$ cat src/rtl/clk_gate_ctrl_pkg.sv
// Shared state encoding and parameter-range helper for the clock-gate controller.
package clk_gate_ctrl_pkg;

  typedef enum logic [1:0] {
    ST_OFF  = 2'd0,
    ST_WAKE = 2'd1,
    ST_ON   = 2'd2,
    ST_HOLD = 2'd3
  } state_e;

  localparam int unsigned MAX_NREQ = 16;

  // True when v is a loadable, non-zero cycle count for a w-bit timer.
  function automatic bit cnt_fits(input int unsigned v, input int unsigned w);
    return (v >= 1) && (longint'(v) < (longint'(1) << w));
  endfunction

endpackage

$ cat src/rtl/clk_ctrl_timer.sv
// Saturating down-counter shared by the wake-delay and hold-window phases.
module clk_ctrl_timer #(
  parameter int CNT_W = 8
) (
  input  logic             clk,
  input  logic             rst,
  input  logic             load,
  input  logic [CNT_W-1:0] load_val,
  input  logic             dec,
  output logic             zero
);

  logic [CNT_W-1:0] count_q, count_d;

  // NOTE: every variable written in always_comb gets a default first, so no path leaves it unassigned and no latch is inferred.
  always_comb begin
    count_d = count_q;
    if (load) begin
      count_d = load_val;
    end else if (dec && (count_q != '0)) begin
      count_d = count_q - CNT_W'(1);
    end
  end

  // NOTE: sequential state is updated with non-blocking assignments so all flops sample pre-edge values.
  always_ff @(posedge clk) begin
    if (rst) begin
      count_q <= '0;
    end else begin
      count_q <= count_d;
    end
  end

  assign zero = (count_q == '0);

endmodule

$ cat src/rtl/clk_gate_ctrl.sv
// Clock-enable controller: req/ack handshake, wake delay before grant, hold window before gate-off.
module clk_gate_ctrl
  import clk_gate_ctrl_pkg::*;
#(
  parameter int NREQ     = 4,
  parameter int WAKE_CYC = 4,
  parameter int HOLD_CYC = 8,
  parameter int CNT_W    = 8
) (
  input  logic            mclk,
  input  logic            rst,
  input  logic [NREQ-1:0] req,
  output logic [NREQ-1:0] ack,
  output logic            clk_en,
  output logic            busy,
  output logic [1:0]      state_o
);

  if (NREQ < 1 || NREQ > int'(MAX_NREQ)) begin : g_bad_nreq
    $error("clk_gate_ctrl: NREQ out of range 1..16");
  end
  if (!cnt_fits(WAKE_CYC, CNT_W)) begin : g_bad_wake
    $error("clk_gate_ctrl: WAKE_CYC does not fit the timer");
  end
  if (!cnt_fits(HOLD_CYC, CNT_W)) begin : g_bad_hold
    $error("clk_gate_ctrl: HOLD_CYC does not fit the timer");
  end

  localparam logic [CNT_W-1:0] WAKE_LD = CNT_W'(WAKE_CYC - 1);
  localparam logic [CNT_W-1:0] HOLD_LD = CNT_W'(HOLD_CYC - 1);

  state_e            state_q, state_d;
  logic [NREQ-1:0]   ack_q, ack_d;
  logic              clk_en_q, clk_en_d;
  logic              tmr_load, tmr_dec, tmr_zero;
  logic [CNT_W-1:0]  tmr_val;

  clk_ctrl_timer #(.CNT_W(CNT_W)) u_timer (
    .clk      (mclk),
    .rst      (rst),
    .load     (tmr_load),
    .load_val (tmr_val),
    .dec      (tmr_dec),
    .zero     (tmr_zero)
  );

  always_comb begin
    state_d  = state_q;
    ack_d    = ack_q;
    clk_en_d = clk_en_q;
    tmr_load = 1'b0;
    tmr_val  = '0;
    tmr_dec  = 1'b0;
    unique case (state_q)
      ST_OFF: begin
        ack_d    = '0;
        clk_en_d = 1'b0;
        if (|req) begin
          state_d  = ST_WAKE;
          clk_en_d = 1'b1;
          tmr_load = 1'b1;
          tmr_val  = WAKE_LD;
        end
      end
      // WAKE never aborts: the buffer needs the full delay to settle.
      ST_WAKE: begin
        ack_d = '0;
        if (tmr_zero) begin
          state_d = ST_ON;
          ack_d   = req;
        end else begin
          tmr_dec = 1'b1;
        end
      end
      ST_ON: begin
        ack_d = req;
        if (req == '0) begin
          state_d  = ST_HOLD;
          tmr_load = 1'b1;
          tmr_val  = HOLD_LD;
        end
      end
      // A new request beats timer expiry, so the clock never blips off.
      ST_HOLD: begin
        ack_d = '0;
        if (|req) begin
          state_d = ST_ON;
          ack_d   = req;
        end else if (tmr_zero) begin
          state_d  = ST_OFF;
          clk_en_d = 1'b0;
        end else begin
          tmr_dec = 1'b1;
        end
      end
      default: state_d = ST_OFF;
    endcase
  end

  always_ff @(posedge mclk) begin
    if (rst) begin
      state_q  <= ST_OFF;
      ack_q    <= '0;
      clk_en_q <= 1'b0;
    end else begin
      state_q  <= state_d;
      ack_q    <= ack_d;
      clk_en_q <= clk_en_d;
    end
  end

  assign ack     = ack_q;
  assign clk_en  = clk_en_q;
  assign busy    = (state_q != ST_OFF);
  assign state_o = state_q;

endmodule

$ cat config.mk
export PLATFORM = ihp-sg13g2
export DESIGN_NAME = clk_gate_ctrl
export DESIGN_NICKNAME = d
export VERILOG_FILES = /design/src/rtl/clk_gate_ctrl_pkg.sv /design/src/rtl/clk_ctrl_timer.sv /design/src/rtl/clk_gate_ctrl.sv
export SDC_FILE = /design/constraint.sdc
export NUM_CORES = 1
export LEC_CHECK = 0
export ABC_AREA = 0
export BUFFER_PORTS_ARGS = -buffer_cell sg13g2_buf_2
export CAP_MARGIN = 0
export CORE_AREA = 25 25 88 91
export DETAILED_ROUTE_END_ITERATION = 6
export DIE_AREA = 0 0 113 116
export PLACE_DENSITY = 0.52
export SYNTH_ARGS = -nofsm -noshare
export SYNTH_HDL_FRONTEND = slang
export SYNTH_SLANG_ARGS = --single-unit
export TNS_END_PERCENT = 30
$ cat constraint.sdc
create_clock -name mclk -period 1.7 [get_ports mclk]
set_input_delay 0.425 -clock mclk [delete_from_list [all_inputs] [get_ports mclk]]
set_output_delay 0.425 -clock mclk [all_outputs]
set_load 0.03 [all_outputs]
== Word level (Yosys, flattened, before mapping) ==
Cells that the tools add are included.
Widths: inputs -> output; s select.

* Word-level logic and storage cells: 48
* Register bits after elaboration: 15
* Output and inout port bits: 8
* Input port bits: 6

* Reduce and logical (&&, ||, !) cells: 11
* Add/subtract/negate cells: 1
* Equal/unequal tests: 9
* Mux-type cells: 23

{| class="wikitable"
|+ Operators by type and width
! kind !! count
|-
| $mux 8 || 2
|-
| $pmux 4 s4 || 1
|-
| $mux 2 || 6
|-
| $ne 2x2->1 const B || 5
|-
| $logic_not 8->1 || 1
|-
| $mux 4 || 2
|-
| $pmux 2 s4 || 1
|-
| $reduce_bool 8->1 || 1
|-
| $sub 8x1->8 const B || 1
|-
| $mux 1 || 6
|-
| $pmux 1 s2 || 3
|-
| $pmux 3 s2 || 1
|-
| $reduce_bool 2->1 || 3
|-
| $eq 2x2->1 const B || 2
|-
| $logic_not 4->1 || 1
|-
| $reduce_and 4->1 || 1
|-
| $reduce_or 4->1 || 1
|-
| $mux 3 || 1
|-
| $ne 3x3->1 const B || 1
|-
| $reduce_and 3->1 || 1
|-
| $eq 2x1->1 const B || 1
|-
| $logic_not 2->1 || 1
|-
| $logic_and 1x1->1 || 1
|}

== Depth between registers and ports, before layout ==
* Word-level depth: 7
* Mapped depth: 4
* Gate-level depth less buffers: 4

== Hierarchy ==
From an unflattened synthesis, not the netlist that was laid out.

* Cells, all modules: 95
* Area, all modules: 1505.9 um^2

{| class="wikitable"
|+ By module, submodules not included
! module !! cells each !! area an instance (um^2) !! times used !! sequential area each (um^2)
|-
| clk_ctrl_timer || 63 || 912.6 || 1 || 391.9
|-
| clk_gate_ctrl || 32 || 593.3 || 1 || 342.9
|}

== Worst setup path before layout ==
Ideal clock, no wire load.

* Path kind: input to register
* Start point: in req[3]
* End point: reg u_timer.count_q[2]
* Path buffers: 0
* Setup slack: 443 ps
* Required time: 1581 ps
* Arrival: 1138 ps
* Stages on the path: 4
* Library setup time: 119 ps
* Cell sequence: or4_1 a221oi_1 a221oi_1 a21o_1

* Longest elaborated chain between the ends: 5
* Elaborated cells between the ends (all ways): 12
* Classes of those cells: mux (8); reduce/logical (4)

{| class="wikitable"
|+ RTL lines
! element !! RTL line !! text
|-
| start, declared || clk_gate_ctrl.sv:12 || <nowiki>input logic [NREQ-1:0] req,</nowiki>
|-
| $reduce_or 4->1 || clk_gate_ctrl.sv:58, clk_gate_ctrl.sv:86 ||
|-
| $mux 1 || clk_gate_ctrl.sv:86 || <nowiki>if (|req) begin</nowiki>
|-
| $pmux 1 s2 || clk_gate_ctrl.sv:54 || <nowiki>unique case (state_q)</nowiki>
|-
| $logic_and 1x1->1 || clk_ctrl_timer.sv:20 || <nowiki>end else if (dec && (count_q != '0)) begin</nowiki>
|-
| $reduce_bool 2->1 (no source line) || -- ||
|-
| end signal, assigned || clk_ctrl_timer.sv:30 || <nowiki>count_q <= count_d;</nowiki>
|-
| end, declared || clk_ctrl_timer.sv:13 || <nowiki>logic [CNT_W-1:0] count_q, count_d;</nowiki>
|}

Several ways; a longest one is shown, not always the timed one.
A chain may end at the register's enable or synchronous reset.

== Worst setup path after layout ==
* Start point: reg u_timer.count_q[5]
* End point: reg u_timer.count_q[2]

* Longest elaborated chain between the ends: 6
* Elaborated cells between the ends (all ways): 7
* Classes of those cells: mux (3); reduce/logical (4)

{| class="wikitable"
|+ RTL lines
! element !! RTL line !! text
|-
| $logic_not 8->1 || clk_ctrl_timer.sv:34 || <nowiki>assign zero = (count_q == '0);</nowiki>
|-
| $mux 1 || clk_gate_ctrl.sv:68, clk_gate_ctrl.sv:89 ||
|-
| $mux 1 || clk_gate_ctrl.sv:86 ||
|-
| $pmux 1 s2 || clk_gate_ctrl.sv:54 ||
|-
| $logic_and 1x1->1 * || clk_ctrl_timer.sv:20 ||
|-
| $reduce_bool 2->1 (no source line) * || -- ||
|}

Every way passes the cells marked *; elsewhere a longest branch is shown, timed or not.

==> reports/qor.txt <==
vias in the first global route - 653
critical path's most frequent cell - a221oi_1
top-area cell type share of the netlist area - 0.5226
die width - 113 um
latest clock arrival within the worst-skew pair - 0.19 ns
syn_area_per_cell - 16.94 um2
VDD IR-drop max - 4536 uV
grt ovf - 0
Hold Crit Start - u_timer.count_q[7]
PortBufs - 13
Initial Utilization - 0.3507
CTS Buf Count - 5
Rows - 17
Multi-input gate area - 615.1 um2
H-tree depth - 2
Final ANT Viol Nets - 0
dpl hpwl - 1.903 mm
Post-Synthesis Cells - 83
Critical path origin - u_timer.count_q[5]
Worst path slowest cell - nor4_1
Commonest cells post-synth - 15 x dfrbpq_1, 9 x inv_1, 8 x a21oi_1
Placer Congestion - 0.4609
Final min period - 1.305 ns
Main synth FF type - dfrbpq_1
first-pass GRT wire length - 4.017 mm
# diodes - 0
critical path peak fanout - 7
Clock Skews - 0.01273 ns
crit end category - register
# Taps - 0
routed via count - 671
Post-CTS Setup Bufs - 0
Pwr Density - 542.3 nW/um2
Die Height - 116 um
Post-CTS Hold Buffers - 0
number of synthesized register bits - 15
synthesized area - 1406 um2
TNS Setup - 0 ns
Max stage delay on crit path - 0.36 ns
initial antenna violation count - 0
Area contributors post-synth - dfrbpq_1 52%, a21oi_1 5.2%, a221oi_1 4.1%
Buf/Inv on CP - 0
CP arrival - 1.39 ns
Pleak - 150.0 nW
unrepaired setup endpoints after global routing - false
GRT Resource Usage Total - 0.02928
WL/cell - 21.46 um
# setup viols final - 0
Post-Route WL - 2.489 mm
crit-path leading delay family - compound AO/OA/AOI/OAI gates
vias per std cell - 5.784
CP Class - reg -> reg
FILL cells - 255
cell taking the most area after synthesis - dfrbpq_1
CTS Root Cell - buf_2
crit-path cells - nor4_1 -> a221oi_1 -> a221oi_1 -> a21o_1
Worst Tran Pin Value - 0.3964 ns
largest net degree at the start of global routing - 9
final period utilization - 0.7677
Peak Freq - 0.7662 GHz
status - complete, no violations
MaxCap Viol Count - 0
sequential fraction of the synthesis area - 0.5226
Residual DRC - 0
Worst slew margin - 0.8419
First-pass DRT Iterations - 4
Final Cell Area - 1677 um2
WP data required - 1.78 ns
type of origin of the critical path - register
worst min path class - reg -> reg
num ports - 14
Unique masters post-synth - 22
count leader, synth - dfrbpq_1
clock net sink count - 15
max-slew violations - 0
Reg area - 734.8 um2
CTS tree - done
CTS max path bufs - 2
Final nets - 123
clk slew on worst S/H paths - 0.06 ns
max-fanout violation count - 0
layout cell share with drive strength beyond 1 - 0.1810
Iteration-0 DRC Markers - 82
FF-to-FF Start - u_timer.count_q[5]
core area - 4010 um2
Die ar. - 13110 um2
synth warn - 1
area growth from synthesis to layout - 19.23%
Placement Cell Area - 1626 um2
Fin. Hold Viols - 0
PostCTS Resize Cnt - 0
final cells by class:
cell class / count / area share
Clock inverter: 1 / 0.003247
Clock buffer: 5 / 0.02706
Multi-Input combinational cell: 58 / 0.3669
Timing Repair Buffer: 13 / 0.07035
Inverter: 9 / 0.02922
Tie cell: 15 / 0.06493
Sequential cell: 15 / 0.4383
layout by cell type, fill, tap and decap left out, types with 4 or more instances in the layout:
master    Yosys  routed
o21ai_1       6       6
a21oi_1       8       8
nor2_1        5       5
buf_2         0      18
inv_1         9      10
and2_1        6       6
tiehi         1      15
a221oi_1      4       4
dfrbpq_1     15      15
tightest hold or removal path, delay by kind of cell, from the launching register on:
kind / cells / cell delay, ns
buffers and inverters: 1 / 0.04
and+or+nand+nor: 1 / 0.04
DFF: 1 / 0.22
path summary, 6_finish.rpt:
kind,to,slack [ns],depth (start not counted)
min,u_timer.count_q[7],0.32,2
max,u_timer.count_q[2],0.39,4
max reg2reg,u_timer.count_q[2],0.39,4
min reg2reg,u_timer.count_q[7],0.32,2
registers in the layout, indices dropped and copies added, names as in the netlist:
name and count:
state_o 2, ack 4, clk_en 1, u_timer.count_q 8
stage by stage:
step                      power, mW  utilization  hold WS [ns]  std cells  worst slack (ns)
after floorplan              0.7071            -        0.2759         97            0.4430
after global placement       0.7707       0.4054        0.3115        110            0.2719
after detailed placement     0.7718       0.4054        0.3022        110            0.2272
after CTS                    0.9147       0.4181        0.3211        116            0.4216
after global routing         0.9584       0.4181        0.3466        116            0.2736
final                        0.9092       0.4181        0.3245        116            0.3949
power by group:
| group | switching (mW) | internal [mW] |
|---|---|---|
| clock network | 0.0848 | 0.0599 |
| logic | 0.129 | 0.0759 |
| registers | 0.0284 | 0.531 |
| total | 0.242 | 0.667 |
metal layers:
layer / routed length, um / global-route usage / part of all wire
Metal5: 0 / 0 / 0
Metal4: 39 / 0 / 0.016
Metal3: 1020 / 0.04423 / 0.41
Metal2: 1429 / 0.07595 / 0.57
cell families (layout without fill, tap and decap cells):
| group | after synthesis | count (layout) | share of synthesized area |
|---|---|---|---|
| AND/OR/NAND/NOR | 35 | 35 | 0.2581 |
| AO/OA/AOI/OAI | 21 | 21 | 0.1587 |
| flip-flops | 15 | 15 | 0.5226 |
| buffers and inverters | 9 | 28 | 0.03484 |
| XOR/XNOR | 2 | 2 | 0.02065 |
| other | 1 | 15 | 0.005161 |
(Power assumes the default switching activity.)
